**src/rtl/mul_div_pkg.sv**
```systemverilog
// Shared definitions for the multi-cycle multiply/divide unit and its control unit.
package mul_div_pkg;

    localparam int unsigned MdWidth = 32;
    localparam int unsigned MdIter  = MdWidth;
    localparam int unsigned MdCntW  = $clog2(MdIter);

    // ALU opcodes handled here rather than by the combinational ALU
    localparam logic [3:0] OpMul = 4'b1000;
    localparam logic [3:0] OpDiv = 4'b1001;

    typedef enum logic [1:0] {
        StIdle = 2'd0,
        StCalc = 2'd1,
        StFix  = 2'd2,
        StDone = 2'd3
    } md_state_e;

endpackage

```
**src/rtl/div_restore_step.sv**
```systemverilog
// One restoring-division iteration on unsigned magnitudes.
module div_restore_step #(
    parameter int unsigned WIDTH = 32
) (
    input  logic [WIDTH-1:0] rem,
    input  logic [WIDTH-1:0] quo,
    input  logic [WIDTH-1:0] divisor,
    output logic [WIDTH-1:0] rem_next,
    output logic [WIDTH-1:0] quo_next
);

    logic [WIDTH:0] shifted;
    logic [WIDTH:0] diff;
    logic           fits;
    logic           unused_diff_msb;

    // Shift {R,Q} left by one, trial-subtract the divisor and keep it only if non-negative.
    always_comb begin
        shifted  = {rem, quo[WIDTH-1]};
        diff     = shifted - {1'b0, divisor};
        fits     = (shifted >= {1'b0, divisor});
        // Both branches are below the divisor, so the top bit is always zero here
        rem_next = fits ? diff[WIDTH-1:0] : shifted[WIDTH-1:0];
        quo_next = {quo[WIDTH-2:0], fits};
    end

    assign unused_diff_msb = diff[WIDTH];

endmodule

```
**src/rtl/mul_div_32.sv**
```systemverilog
// Multi-cycle signed multiply (radix-2 Booth) / divide (restoring) unit with start/done handshake.
module mul_div_32
    import mul_div_pkg::*;
#(
    parameter int unsigned WIDTH = MdWidth,
    parameter int unsigned ITER  = WIDTH
) (
    input  logic             in_clk,
    input  logic             in_reset,
    input  logic             in_start,
    input  logic             in_div,
    input  logic [WIDTH-1:0] in_a,
    input  logic [WIDTH-1:0] in_b,
    output logic             out_busy,
    output logic             out_done,
    output logic [WIDTH-1:0] out_hi,
    output logic [WIDTH-1:0] out_lo
);

    localparam int unsigned CntW = (ITER > 1) ? $clog2(ITER) : 1;

    md_state_e        state_q;
    logic [CntW-1:0]  cnt_q;
    logic [WIDTH-1:0] hi_q;     // Booth HI / division remainder
    logic [WIDTH-1:0] lo_q;     // Booth LO / division quotient
    logic             qm1_q;    // Booth q-1 bit
    logic [WIDTH-1:0] b_q;      // multiplier, or divisor magnitude
    logic             div_q;
    logic             a_neg_q;
    logic             b_neg_q;

    logic [WIDTH-1:0] a_mag;
    logic [WIDTH-1:0] b_mag;
    logic [WIDTH:0]   hi_ext;
    logic [WIDTH:0]   b_ext;
    logic [WIDTH:0]   booth_sum;
    logic [WIDTH-1:0] rem_next;
    logic [WIDTH-1:0] quo_next;

    // Operand magnitudes for division; -2^(W-1) maps onto itself, which is correct unsigned.
    always_comb begin
        a_mag = in_a[WIDTH-1] ? (~in_a + 1'b1) : in_a;
        b_mag = in_b[WIDTH-1] ? (~in_b + 1'b1) : in_b;
    end

    // Booth add/subtract on sign-extended operands so subtracting the most negative value works.
    always_comb begin
        hi_ext = {hi_q[WIDTH-1], hi_q};
        b_ext  = {b_q[WIDTH-1], b_q};
        unique case ({lo_q[0], qm1_q})
            2'b01:   booth_sum = hi_ext + b_ext;
            2'b10:   booth_sum = hi_ext - b_ext;
            default: booth_sum = hi_ext;
        endcase
    end

    div_restore_step #(
        .WIDTH (WIDTH)
    ) u_div_step (
        .rem      (hi_q),
        .quo      (lo_q),
        .divisor  (b_q),
        .rem_next (rem_next),
        .quo_next (quo_next)
    );

    // Control FSM, datapath registers and registered outputs.
    always_ff @(posedge in_clk) begin
        if (in_reset) begin
            state_q  <= StIdle;
            cnt_q    <= '0;
            hi_q     <= '0;
            lo_q     <= '0;
            qm1_q    <= 1'b0;
            b_q      <= '0;
            div_q    <= 1'b0;
            a_neg_q  <= 1'b0;
            b_neg_q  <= 1'b0;
            out_busy <= 1'b0;
            out_done <= 1'b0;
            out_hi   <= '0;
            out_lo   <= '0;
        end else begin
            out_done <= 1'b0;
            unique case (state_q)
                StIdle, StDone: begin
                    if (in_start) begin
                        div_q   <= in_div;
                        a_neg_q <= in_a[WIDTH-1];
                        b_neg_q <= in_b[WIDTH-1];
                        cnt_q   <= CntW'(ITER - 1);
                        hi_q    <= '0;
                        qm1_q   <= 1'b0;
                        lo_q    <= in_div ? a_mag : in_a;
                        b_q     <= in_div ? b_mag : in_b;
                        if (in_div && (in_b == '0)) begin
                            // Divide by zero skips the iterations entirely
                            state_q  <= StDone;
                            out_done <= 1'b1;
                            out_hi   <= in_a;
                            out_lo   <= '1;
                        end else begin
                            state_q  <= StCalc;
                            out_busy <= 1'b1;
                        end
                    end else begin
                        state_q <= StIdle;
                    end
                end
                StCalc: begin
                    if (div_q) begin
                        hi_q <= rem_next;
                        lo_q <= quo_next;
                    end else begin
                        // Arithmetic right shift of {sum, LO, q-1}
                        hi_q  <= booth_sum[WIDTH:1];
                        lo_q  <= {booth_sum[0], lo_q[WIDTH-1:1]};
                        qm1_q <= lo_q[0];
                    end
                    if (cnt_q == '0) begin
                        state_q <= StFix;
                    end else begin
                        cnt_q <= cnt_q - 1'b1;
                    end
                end
                StFix: begin
                    if (div_q) begin
                        // Quotient truncates toward zero; remainder takes the dividend's sign
                        out_lo <= (a_neg_q ^ b_neg_q) ? (~lo_q + 1'b1) : lo_q;
                        out_hi <= a_neg_q ? (~hi_q + 1'b1) : hi_q;
                    end else begin
                        out_lo <= lo_q;
                        out_hi <= hi_q;
                    end
                    out_busy <= 1'b0;
                    out_done <= 1'b1;
                    state_q  <= StDone;
                end
                default: state_q <= StIdle;
            endcase
        end
    end

endmodule
```
**config.mk**
```make
export PLATFORM = asap7
export DESIGN_NAME = mul_div_32
export DESIGN_NICKNAME = d
export VERILOG_FILES = /design/src/rtl/mul_div_pkg.sv /design/src/rtl/div_restore_step.sv /design/src/rtl/mul_div_32.sv
export SDC_FILE = /design/constraint.sdc
export NUM_CORES = 1
export LEC_CHECK = 0
export BUFFER_PORTS_ARGS = -buffer_cell BUFx2_ASAP7_75t_R
export CAP_MARGIN = 20
export CORE_MARGIN = 2
export CORE_UTILIZATION = 45
export CORNER = WC
export CTS_BUF_LIST = BUFx4_ASAP7_75t_R BUFx8_ASAP7_75t_R
export DETAILED_ROUTE_END_ITERATION = 7
export HOLD_SLACK_MARGIN = 5.0
export PLACE_DENSITY = 0.61
export SLEW_MARGIN = 0
export SYNTH_ARGS = -nofsm -noshare
export SYNTH_HDL_FRONTEND = slang
export SYNTH_HIERARCHICAL = 1
export SYNTH_MINIMUM_KEEP_SIZE = 0
export SYNTH_SLANG_ARGS = --single-unit
```
**constraint.sdc**
```tcl
# times in ps, capacitances in fF
create_clock -name in_clk -period 1031 [get_ports in_clk]
set_input_delay 206.2 -clock in_clk [delete_from_list [all_inputs] [get_ports in_clk]]
set_output_delay 206.2 -clock in_clk [all_outputs]
set_load 2 [all_outputs]
```
==> reports/metrics.cfg, run 1 <==
[yosys]
ys.flop_type=DFFHQNx1
syn_area_um2=273.6
synth_comb_area_leader=compound AO/OA/AOI/OAI gates
ys_warn_count=33
synthAdderAreaFrac_pct=2.621
synthSimpleGateAreaFrac_pct=21.25
yosysSeqAreaShare_pct=18.44
yosysTopAreaCellShare_pct=18.44
netlist_instances=2381
synth_compound_area_share_pct=29.54
synth.distinct_cells=46
synth_seq_cells=173
synth_top_cell_by_area=DFFHQNx1
yosys-top-cells-count=262 x BUFx2, 261 x INVx1, 247 x AO21x1, 235 x XNOR2x2, 173 x DFFHQNx1
syn_nets=2452
ys_async_sr_fraction_pct=0
postSynthAreaPerCell_um2=0.1149
yosysMostFrequentCell=BUFx2
synthTopCellsByArea=DFFHQNx1 18%, XNOR2x2 14%, AO21x1 7.9%, BUFx2 7.0%, OA211x2 6.2%
synth_xor_xnor_area_share_pct=16.47

[place]
placed_cells=2473
io_buffers=133
gp_congestion=0.6110
dpl.hpwl_um=5324

[worst_setup_path]
r2r_end=hi_q[24]
cp_top_family=simple AND/OR/NAND/NOR gates
path_buf_inv=2
reg2reg_slack_ps=123
crit_path_end_kind=flip-flop
cp_data_required_time_ps=1126
r2r_start=lo_q[0]
reg2reg_depth=13
max_stage_delay_ps=125
slowest_stage=AND2x2
critPathMaxFanout=28
path_class=flip-flop to flip-flop
cp-start-kind=flip-flop
cp.arrival_ps=1003
crit_chain=INVx1, BUFx2, AND2x2, OR2x2, XNOR2x2, OR2x2, OR4x1, OA31x2, OA221x2, OA211x2, XNOR2x2, AO21x1, OA211x2

[timing]
hold_viol=0
fin_crit_sh_pct=88.04
skew_ps=9.354
min_period_ps=907.7
setup_viol=0
fmax_ghz=1.102
max_slew_margin_pct=14.01
setup_tns_ps=0
rsz0062_at_grt=no
slew_violations=0
tightest_slew_ps=275.2

[min_path]
min_path_type=flip-flop to flip-flop
hold_depth=1
hold_start=out_hi[4]
whs_endpoint=out_hi[4]

[detailed_routing]
wl_per_cell_um=2.696
vias=20780
final_antenna_net_count=0
drc=0
wl_um=6752
drt-initial-drc-count=571
vias_per_cell=8.299
first_pass_iters=4

[power]
p_switching_uw=412.5
p_comb_share_pct=65.8
internal_power_uw=602.5
p_clk_share_pct=11.5
vdd_drop_max_mv=1.091
leakagePower_nw=3272
cellPowerDensity_nw_per_um2=3663
switching_share_pct=40.51
p_seq_share_pct=22.8

[cells_and_area]
antenna_cells=0
final_cells=2504
fill_cells=3106
synthToLayoutAreaGrowth_pct=1.598
drive_gt1_share_pct=43.76
fin_util_pct=46.56
fin_nets=2383

[die]
die_w_um=28.66
start_util_pct=45.83
die_area_um2=821.3
core_area_um2=597.1
ios=134
rows=90
die_height_um=28.66

[clock_network]
cts_tree=done
hold_buffers=0
cts_root_buffer=BUFx8
clk_path_buf_depth=2
numCtsBuffers=17
clk_pin_slew_ps=28
htreeDepth=4
clk_latency_ps=103
postCtsSetupBuffers=0
post_cts_resized=0
clkSinkCount=173

[grt]
grt_max_degree=50
grt_use_total_pct=9.535
grt_pass1_wl_um=10050
grt_pass1_vias=18383
gr-total-overflow=0

[outcome]
status=complete, no violations

[flow_run]
max_cap_viol_count=0

==> per-layer routing <==
metal / wire, µm / share of wire [%] / GRT usage, %
M2: 2802 / 41 / 22.74
M4: 602 / 8.9 / 2.542
M6: 0 / 0 / 0
M5: 150 / 2.2 / 1.871
M3: 3196 / 47 / 19.05
M7: 0 / 0 / 0
==> placed cells by master, fill, tap and decap left out, types with 6 or more instances in the layout <==
master,Yosys,final
INVx1,261,259
XNOR2x2,235,235
DFFHQNx1,173,172
MAJx2,50,50
AO221x1,79,79
AOI211x1,37,37
BUFx8,0,17
AOI21x1,20,20
AOI221x1,10,10
OA211x2,146,146
AND2x2,154,154
BUFx2,262,175
AO211x2,6,6
OR3x1,77,77
XOR2x2,45,45
OA21x2,83,83
AND5x1,17,17
OR4x1,17,17
AO21x1,247,247
OR2x2,53,53
AO32x1,12,12
NOR2x1,38,38
AND4x1,37,37
NAND2x1,149,149
OAI21x1,26,26
AND3x1,85,85
OR5x1,8,8
INVx2,4,6
==> through the flow <==
stage	total power [mW]	hold WS [ps]	instance area [µm²]	worst slack, ps
3_3_place_gp	0.8977	85.93	272.5	30.08
6_report	1.018	85.55	278.0	123.3
5_1_grt	1.054	88.44	278.0	105.8
4_1_cts	1.016	86.38	278.0	132.8
3_5_place_dp	0.9027	84.82	272.5	25.53
2_1_floorplan	0.8442	82.47	273.6	35.32
==> cell families (layout without fill, tap and decap cells) <==
logic type,after synthesis,after routing
XOR/XNOR,281,281
AO/OA/AOI/OAI,695,695
flip-flops,173,173
AND/OR/NAND/NOR,642,642
adder cells (fa/ha/maj),53,53
buffers and inverters,537,480
==> how the worst max path moves through the flow <==
stage,from,end,slack [ps],cells past startpoint
final,lo_q[0],hi_q[24],123,13
after global routing,lo_q[0],hi_q[24],106,13
after CTS,in_a[0],lo_q[30],133,13
after detailed placement,in_a[0],lo_q[30],26,13
after global placement,in_a[0],lo_q[30],30,13
after floorplan,in_a[0],lo_q[30],35,13
==> state kept, by name, indices dropped and copies added, names as in the netlist <==
| register | flops |
|---|---|
| b_q | 32 |
| out_done | 1 |
| b_neg_q | 1 |
| out_busy | 1 |
| lo_q | 32 |
| qm1_q | 1 |
| div_q | 1 |
| cnt_q | 5 |
| hi_q | 32 |
| out_lo | 32 |
| state_q | 2 |
| a_neg_q | 1 |
| out_hi | 32 |
==> cell type report <==
cell class / count / area (µm²) / share of cell area, %
clock inverter: 13 / 2.479 / 0.8915
tap: 180 / 5.249 / 1.888
timing repair buffer: 184 / 13.81 / 4.966
inverter: 265 / 11.69 / 4.206
clock buffer: 18 / 3.076 / 1.107
sequential: 173 / 50.46 / 18.15
multi-input combinational: 1671 / 191.2 / 68.79
==> power by group through the flow <==
| stage | Clock [mW] | Sequential (mW) | Combinational, mW |
|---|---|---|---|
| global route | 0.123 | 0.234 | 0.697 |
| detailed placement | 0 | 0.237 | 0.665 |
| global placement | 0 | 0.237 | 0.661 |
| CTS | 0.118 | 0.232 | 0.667 |
| floorplan | 0 | 0.224 | 0.621 |
| finish | 0.117 | 0.232 | 0.670 |
Power figures use the tool's default switching activity.
==> run 2: changes to the inputs <==
--- a/config.mk
+++ b/config.mk
@@ -13,7 +13,6 @@
 export CTS_BUF_LIST = BUFx4_ASAP7_75t_R BUFx8_ASAP7_75t_R
 export DETAILED_ROUTE_END_ITERATION = 7
 export HOLD_SLACK_MARGIN = 5.0
-export PLACE_DENSITY = 0.61
 export SLEW_MARGIN = 0
 export SYNTH_ARGS = -nofsm -noshare
 export SYNTH_HDL_FRONTEND = slang
==> constraint.sdc (replaced) <==
# times in ps, capacitances in fF
create_clock -name in_clk -period 1120 [get_ports in_clk]
set_input_delay 224 -clock in_clk [delete_from_list [all_inputs] [get_ports in_clk]]
set_output_delay 224 -clock in_clk [all_outputs]
set_load 2 [all_outputs]
==> run 2 against run 1 <==
Net effect:
- sequential cell count did not move
- global-route usage down 0.10 points
- routed wire length down 1.4%
- largest cell class unchanged
- clock power decreased by 4%
==> reports/metrics.cfg, run 2 (synthesized netlist as in run 1, its figures left out) <==
[outcome]
status=complete, no violations

[clock_network]
htreeDepth=4  ; unchanged
numCtsBuffers=17  ; unchanged
cts_tree=done
clk_latency_ps=103  ; about the same
post_cts_resized=0  ; unchanged
clkSinkCount=173  ; unchanged
postCtsSetupBuffers=0  ; unchanged
clk_path_buf_depth=2  ; unchanged
cts_root_buffer=BUFx8
hold_buffers=0  ; unchanged
clk_pin_slew_ps=32  ; +4 ps

[worst_setup_path]
slowest_stage=OR5x1
r2r_end=hi_q[28]
path_buf_inv=1  ; -1
crit_chain=BUFx2, OR5x1, OR4x1, OR5x1, OR3x1, OR4x1, OR4x1, OR3x1, OR4x1, NAND2x1, XNOR2x2, AO21x1, OA211x2
startpoint=in_a[0]
cp-start-kind=input pin
r2r_start=b_q[7]
crit_top_cell=OR4x1
cp_data_required_time_ps=1211  ; +85 ps
critPathMaxFanout=5  ; -82%
cp.arrival_ps=1059  ; +56 ps
max_stage_delay_ps=92  ; -33 ps
reg2reg_depth=12  ; -1
path_class=input pin to flip-flop
reg2reg_slack_ps=193  ; +70 ps
crit_path_end_kind=flip-flop
cp_top_family=simple AND/OR/NAND/NOR gates

[grt]
grt_pass1_vias=18307  ; -0.41%
gr-total-overflow=0  ; unchanged
grt_pass1_wl_um=9971  ; -0.76%
grt_use_total_pct=9.432  ; -0.10 points
grt_max_degree=76  ; +52%

[die]
die_w_um=28.66  ; unchanged
start_util_pct=45.83  ; unchanged
core_area_um2=597.1  ; unchanged
die_area_um2=821.3  ; unchanged
ios=134  ; unchanged
rows=90  ; unchanged
die_height_um=28.66  ; unchanged

[flow_run]
max_cap_viol_count=0  ; unchanged

[timing]
setup_viol=0  ; unchanged
fmax_ghz=1.033
min_period_ps=968.3
max_slew_margin_pct=18.33  ; +4.3 points
hold_viol=0  ; unchanged
tightest_slew_ps=261.3  ; -13.82 ps
setup_tns_ps=0  ; unchanged
slew_violations=0  ; unchanged
holdWs_ps=87.34  ; +1.794 ps
skew_ps=9.180  ; -0.1741 ps
fin_crit_sh_pct=86.45
rsz0062_at_grt=no

[cells_and_area]
final_cell_mix=259 x INVx1, 247 x AO21x1, 235 x XNOR2x2
antenna_cells=0  ; unchanged
final_common_cell=INVx1
register_area_um2=50.46  ; unchanged
multi_input_area_um2=191.2  ; unchanged
fin_util_pct=46.31  ; -0.26 points
fin_nets=2361  ; -0.92%
drive_gt1_share_pct=43.25  ; -0.51 points
synthToLayoutAreaGrowth_pct=1.034
fill_cells=3150  ; +1.4%

[detailed_routing]
first_pass_iters=5  ; +1
dr_wl_m3_um=3232  ; +1.1%
wl_um=6658  ; -1.4%
drt-initial-drc-count=487  ; -15%
vias=20428  ; -1.7%
maxUsedRoutingLayer=M5
drc=0  ; unchanged
wl_per_cell_um=2.681  ; -0.56%
final_antenna_net_count=0  ; unchanged
wl_m4_um=551  ; -8.5%
vias_per_cell=8.227  ; -0.86%
wirelength_m2_um=2734  ; -2.4%

[power]
leakagePower_nw=3241  ; -0.93%
p_seq_share_pct=22.9  ; about the same
cellPowerDensity_nw_per_um2=3395  ; -7.3%
internal_power_uw=554.7  ; -7.9%
p_clk_share_pct=12.0  ; +0.5 points
vdd_drop_max_mv=0.9401  ; -14%
power_uw=938.6  ; -7.8%
p_switching_uw=380.7  ; -7.7%
p_comb_share_pct=65.1  ; -0.7 points
switching_share_pct=40.56  ; +0.047 points

[min_path]
min_path_type=flip-flop to flip-flop
whs_endpoint=out_hi[29]
hold_depth=1  ; unchanged
hold_start=out_hi[29]

[place]
gp_congestion=0.6050  ; -0.98%
dpl.hpwl_um=5275  ; -0.93%
io_buffers=133  ; unchanged

run 2: changes by cell type in the layout (fill, tap and decap cells not counted):
cell	delta
BUFx8	+1
INVx5	+1
CKINVDCx8	+2
INVx3	-2
INVx6	+2
BUFx4	-1
CKINVDCx5p33	-2
BUFx6f	-3
BUFx3	+1
BUFx2	-20
run 2: through the flow:
step | std cells | setup slack (ps) | instance area (µm²)
finish | 2483 | 151.7 | 276.5
global route | 2483 | 149.7 | 276.5
CTS | 2483 | 160.1 | 276.5
detailed placement | 2451 | 52.02 | 270.7
global placement | 2451 | 59.26 | 270.7
floorplan | 2381 | 106.5 | 273.6
run 2: worst reg2reg max path: cells and delay by family, from the launching register on:
kind | cells | stage delay, ps
AOI/OAI and AO/OA | 3 | 148
DFF | 1 | 149
and+or+nand+nor | 6 | 447
xor gates and xnor gates | 3 | 172
run 2: metal layers:
metal	vias up	track usage, %
M4	99	2.072
M7	-	0
M2	11313	22.27
M1	7964	-
M5	0	1.943
M3	1052	19.30
M6	0	0
run 2: worst max path at each step:
| stage | slack, ps | cells past startpoint | end |
|---|---|---|---|
| 2_1_floorplan | 107 | 13 | lo_q[30] |
| 3_3_place_gp | 59 | 13 | lo_q[30] |
| 3_5_place_dp | 52 | 13 | lo_q[30] |
| 4_1_cts | 160 | 13 | lo_q[30] |
| 5_1_grt | 150 | 13 | lo_q[30] |
| 6_report | 152 | 13 | lo_q[30] |
run 2: power by group through the flow:
stage               Clock [mW]  Combinational, mW  Sequential (mW)
finish                   0.112              0.611            0.215
global route             0.118              0.637            0.217
CTS                      0.114              0.609            0.215
detailed placement           0              0.608            0.220
global placement             0              0.604            0.220
floorplan                    0              0.572            0.206
run 2: area by class of cell:
type / instances / share of cell area [%]
repair buffers: 162 / 4.340
flip-flops and latches: 173 / 18.25
clock buffers: 18 / 1.139
clock inverters: 14 / 0.9598
well taps: 180 / 1.899
inverters: 265 / 4.235
multi-input cells: 1671 / 69.18
==> run 3: changes to the inputs <==
--- a/config.mk
+++ b/config.mk
@@ -12,6 +12,7 @@
 export CORNER = WC
 export CTS_BUF_LIST = BUFx4_ASAP7_75t_R BUFx8_ASAP7_75t_R
 export DETAILED_ROUTE_END_ITERATION = 7
+export GPL_TIMING_DRIVEN = 0
 export HOLD_SLACK_MARGIN = 5.0
 export SLEW_MARGIN = 0
 export SYNTH_ARGS = -nofsm -noshare
==> constraint.sdc (replaced) <==
# times in ps, capacitances in fF
create_clock -name in_clk -period 1120 [get_ports in_clk]
set_input_delay 56 -clock in_clk [delete_from_list [all_inputs] [get_ports in_clk]]
set_output_delay 56 -clock in_clk [all_outputs]
set_load 2 [all_outputs]
==> run 3 against run 2 <==
Net effect:
- non-clock buffer count grew 242
- critical path depth grew 5
- clock skew shrank 1.4 ps
- largest power group unchanged
==> reports/metrics.cfg, run 3 (synthesized netlist as in run 1, its figures left out) <==
[flow_run]
max_cap_viol_count=0  ; unchanged

[power]
p_switching_uw=402.2  ; +5.6%
cellPowerDensity_nw_per_um2=3337  ; -1.7%
p_seq_share_pct=20.8  ; -2.1 points
p_clk_share_pct=11.6  ; -0.4 points
internal_power_uw=579.5  ; +4.5%
p_comb_share_pct=67.5  ; +2.4 points
vdd_drop_max_mv=0.9664  ; +2.8%
switching_share_pct=40.82  ; +0.26 points
leakagePower_nw=3579  ; +10%

[timing]
rsz0062_at_grt=no
tightest_slew_ps=156.8  ; -104.5 ps
max_slew_margin_pct=50.99  ; +33 points
fmax_ghz=0.9473  ; -8.3%
min_period_ps=1056  ; +87.40 ps
skew_ps=7.748  ; -1.432 ps
fin_crit_sh_pct=94.26  ; +7.8 points
hold_viol=0  ; unchanged
setup_tns_ps=0  ; unchanged
setup_ws_ps=64.34  ; -87.40 ps
setup_viol=0  ; unchanged
slew_violations=0  ; unchanged

[worst_setup_path]
cp_top_family=compound AO/OA/AOI/OAI gates
reg2reg_slack_ps=64  ; -128 ps
cp_data_required_time_ps=1220  ; +9 ps
crit_chain=INVx1, BUFx2, AO21x1, XNOR2x2, FAx1, INVx1, FAx1, AND3x1, OA221x2, OA31x2, OA211x2, OA31x2, OA221x2, OA211x2, XNOR2x2, AO21x1, OA211x2, BUFx2
endpoint=hi_q[24]
max_stage_delay_ps=108  ; +16 ps
path_class=flip-flop to flip-flop
path_buf_inv=4  ; +3
startpoint=lo_q[0]
r2r_start=lo_q[0]
crit_top_cell=OA211x2
cp.depth=18  ; +5
cp.arrival_ps=1155  ; +96 ps
crit_path_end_kind=flip-flop
cp-start-kind=flip-flop
slowest_stage=DFFHQNx1
critPathMaxFanout=19  ; +14
reg2reg_depth=18  ; +6
r2r_end=hi_q[24]

[place]
dpl.hpwl_um=6331  ; +20%
gp_congestion=0.6321  ; +4.5%
pre_cts_ws_ps=39.96  ; -12.06 ps
io_buffers=133  ; unchanged

[detailed_routing]
vias_per_cell=8.047  ; -2.2%
vias=21927  ; +7.3%
wl_m4_um=609  ; +11%
first_pass_iters=4  ; -1
final_antenna_net_count=0  ; unchanged
drc=0  ; unchanged
drt-initial-drc-count=532  ; +9.2%
wl_per_cell_um=2.791  ; +4.1%
maxUsedRoutingLayer=M5
wl_um=7606  ; +14%
dr_wl_m3_um=3918  ; +21%
wirelength_m2_um=2918  ; +6.7%

[cells_and_area]
fill_cells=3249  ; +3.1%
drive_gt1_share_pct=48.53  ; +5.3 points
final_cell_mix=394 x BUFx2, 261 x INVx1, 247 x AO21x1
synthToLayoutAreaGrowth_pct=7.881
fin_nets=2603  ; +10%
antenna_cells=0  ; unchanged
final_common_cell=BUFx2

[clock_network]
clk_path_buf_depth=2  ; unchanged
postCtsSetupBuffers=0  ; unchanged
cts_root_buffer=BUFx8
clkSinkCount=173  ; unchanged
clk_latency_ps=104  ; about the same
htreeDepth=4  ; unchanged
hold_buffers=0  ; unchanged
clk_pin_slew_ps=32  ; about the same
cts_tree=done
numCtsBuffers=17  ; unchanged
post_cts_resized=0  ; unchanged

[die]
die_height_um=28.66  ; unchanged
start_util_pct=45.83  ; unchanged
ios=134  ; unchanged
rows=90  ; unchanged
die_w_um=28.66  ; unchanged
die_area_um2=821.3  ; unchanged
core_area_um2=597.1  ; unchanged

[outcome]
status=complete, no violations

[grt]
gr-total-overflow=0  ; unchanged
grt_use_total_pct=10.84  ; +1.4 points
grt_max_degree=19  ; -75%
grt_pass1_wl_um=11120  ; +12%
grt_pass1_vias=19463  ; +6.3%

[min_path]
min_path_type=input pin to flip-flop

==> run 3: cell types whose count changed in the layout (fill, tap and decap cells not counted), sizes merged <==
cell and change:
BUF +241, CKINVDC +4, INV -3
==> run 3: per-stage QoR <==
stage	std cells	instance area, µm²	hold WS (ps)	utilization [%]	total power [mW]
floorplan	2381	273.6	82.47	-	0.7773
global placement	2694	288.6	86.21	48.33	0.8669
detailed placement	2694	288.6	84.77	48.33	0.8714
CTS	2726	295.3	20.09	49.46	0.9824
global route	2725	295.2	16.87	49.44	1.019
finish	2725	295.2	26.13	49.44	0.9852
==> run 3: cell type report <==
type | instances | area (µm²) | area share, %
sequential | 173 | 50.45 | 17.09
clock inverter | 15 | 3.718 | 1.259
buffer | 271 | 20.22 | 6.850
inverter | 265 | 11.65 | 3.946
clock buffer | 17 | 2.974 | 1.008
timing repair buffer | 133 | 9.696 | 3.284
multi-input combinational | 1671 | 191.2 | 64.79
tap | 180 | 5.249 | 1.778
==> run 3: power by group through the flow <==
stage	registers [mW]	logic (mW)	clock network, mW
final	0.205	0.666	0.114
after global routing	0.207	0.692	0.121
after CTS	0.205	0.662	0.115
after detailed placement	0.211	0.661	0
after global placement	0.210	0.657	0
after floorplan	0.206	0.572	0
==> run 3: worst reg2reg max path, stage by stage (launching register included) <==
cell and delay (ps):
DFFHQNx1 108, INVx1 59, BUFx2 97, AO21x1 48, XNOR2x2 61, FAx1 75
INVx1 42, FAx1 59, AND3x1 56, OA221x2 39, OA31x2 48, OA211x2 46
OA31x2 51, OA221x2 48, OA211x2 47, XNOR2x2 53, AO21x1 32, OA211x2 53
BUFx2 30
==> run 3: how the worst min path moves through the flow <==
stage	depth (start not counted)	from	end
after global routing	3	in_b[15]	b_q[15]
after detailed placement	1	out_hi[23]	out_hi[23]
after global placement	1	out_hi[23]	out_hi[23]
final	3	in_b[15]	b_q[15]
after floorplan	1	out_hi[10]	out_hi[10]
after CTS	3	in_b[15]	b_q[15]
==> run 3: metal layers <==
layer  global-route usage (%)  vias up
M7                          0        -
M2                      23.90    12184
M6                          0        0
M4                      2.388      117
M3                      23.72     1175
M5                      2.067        0
M1                          -     8451
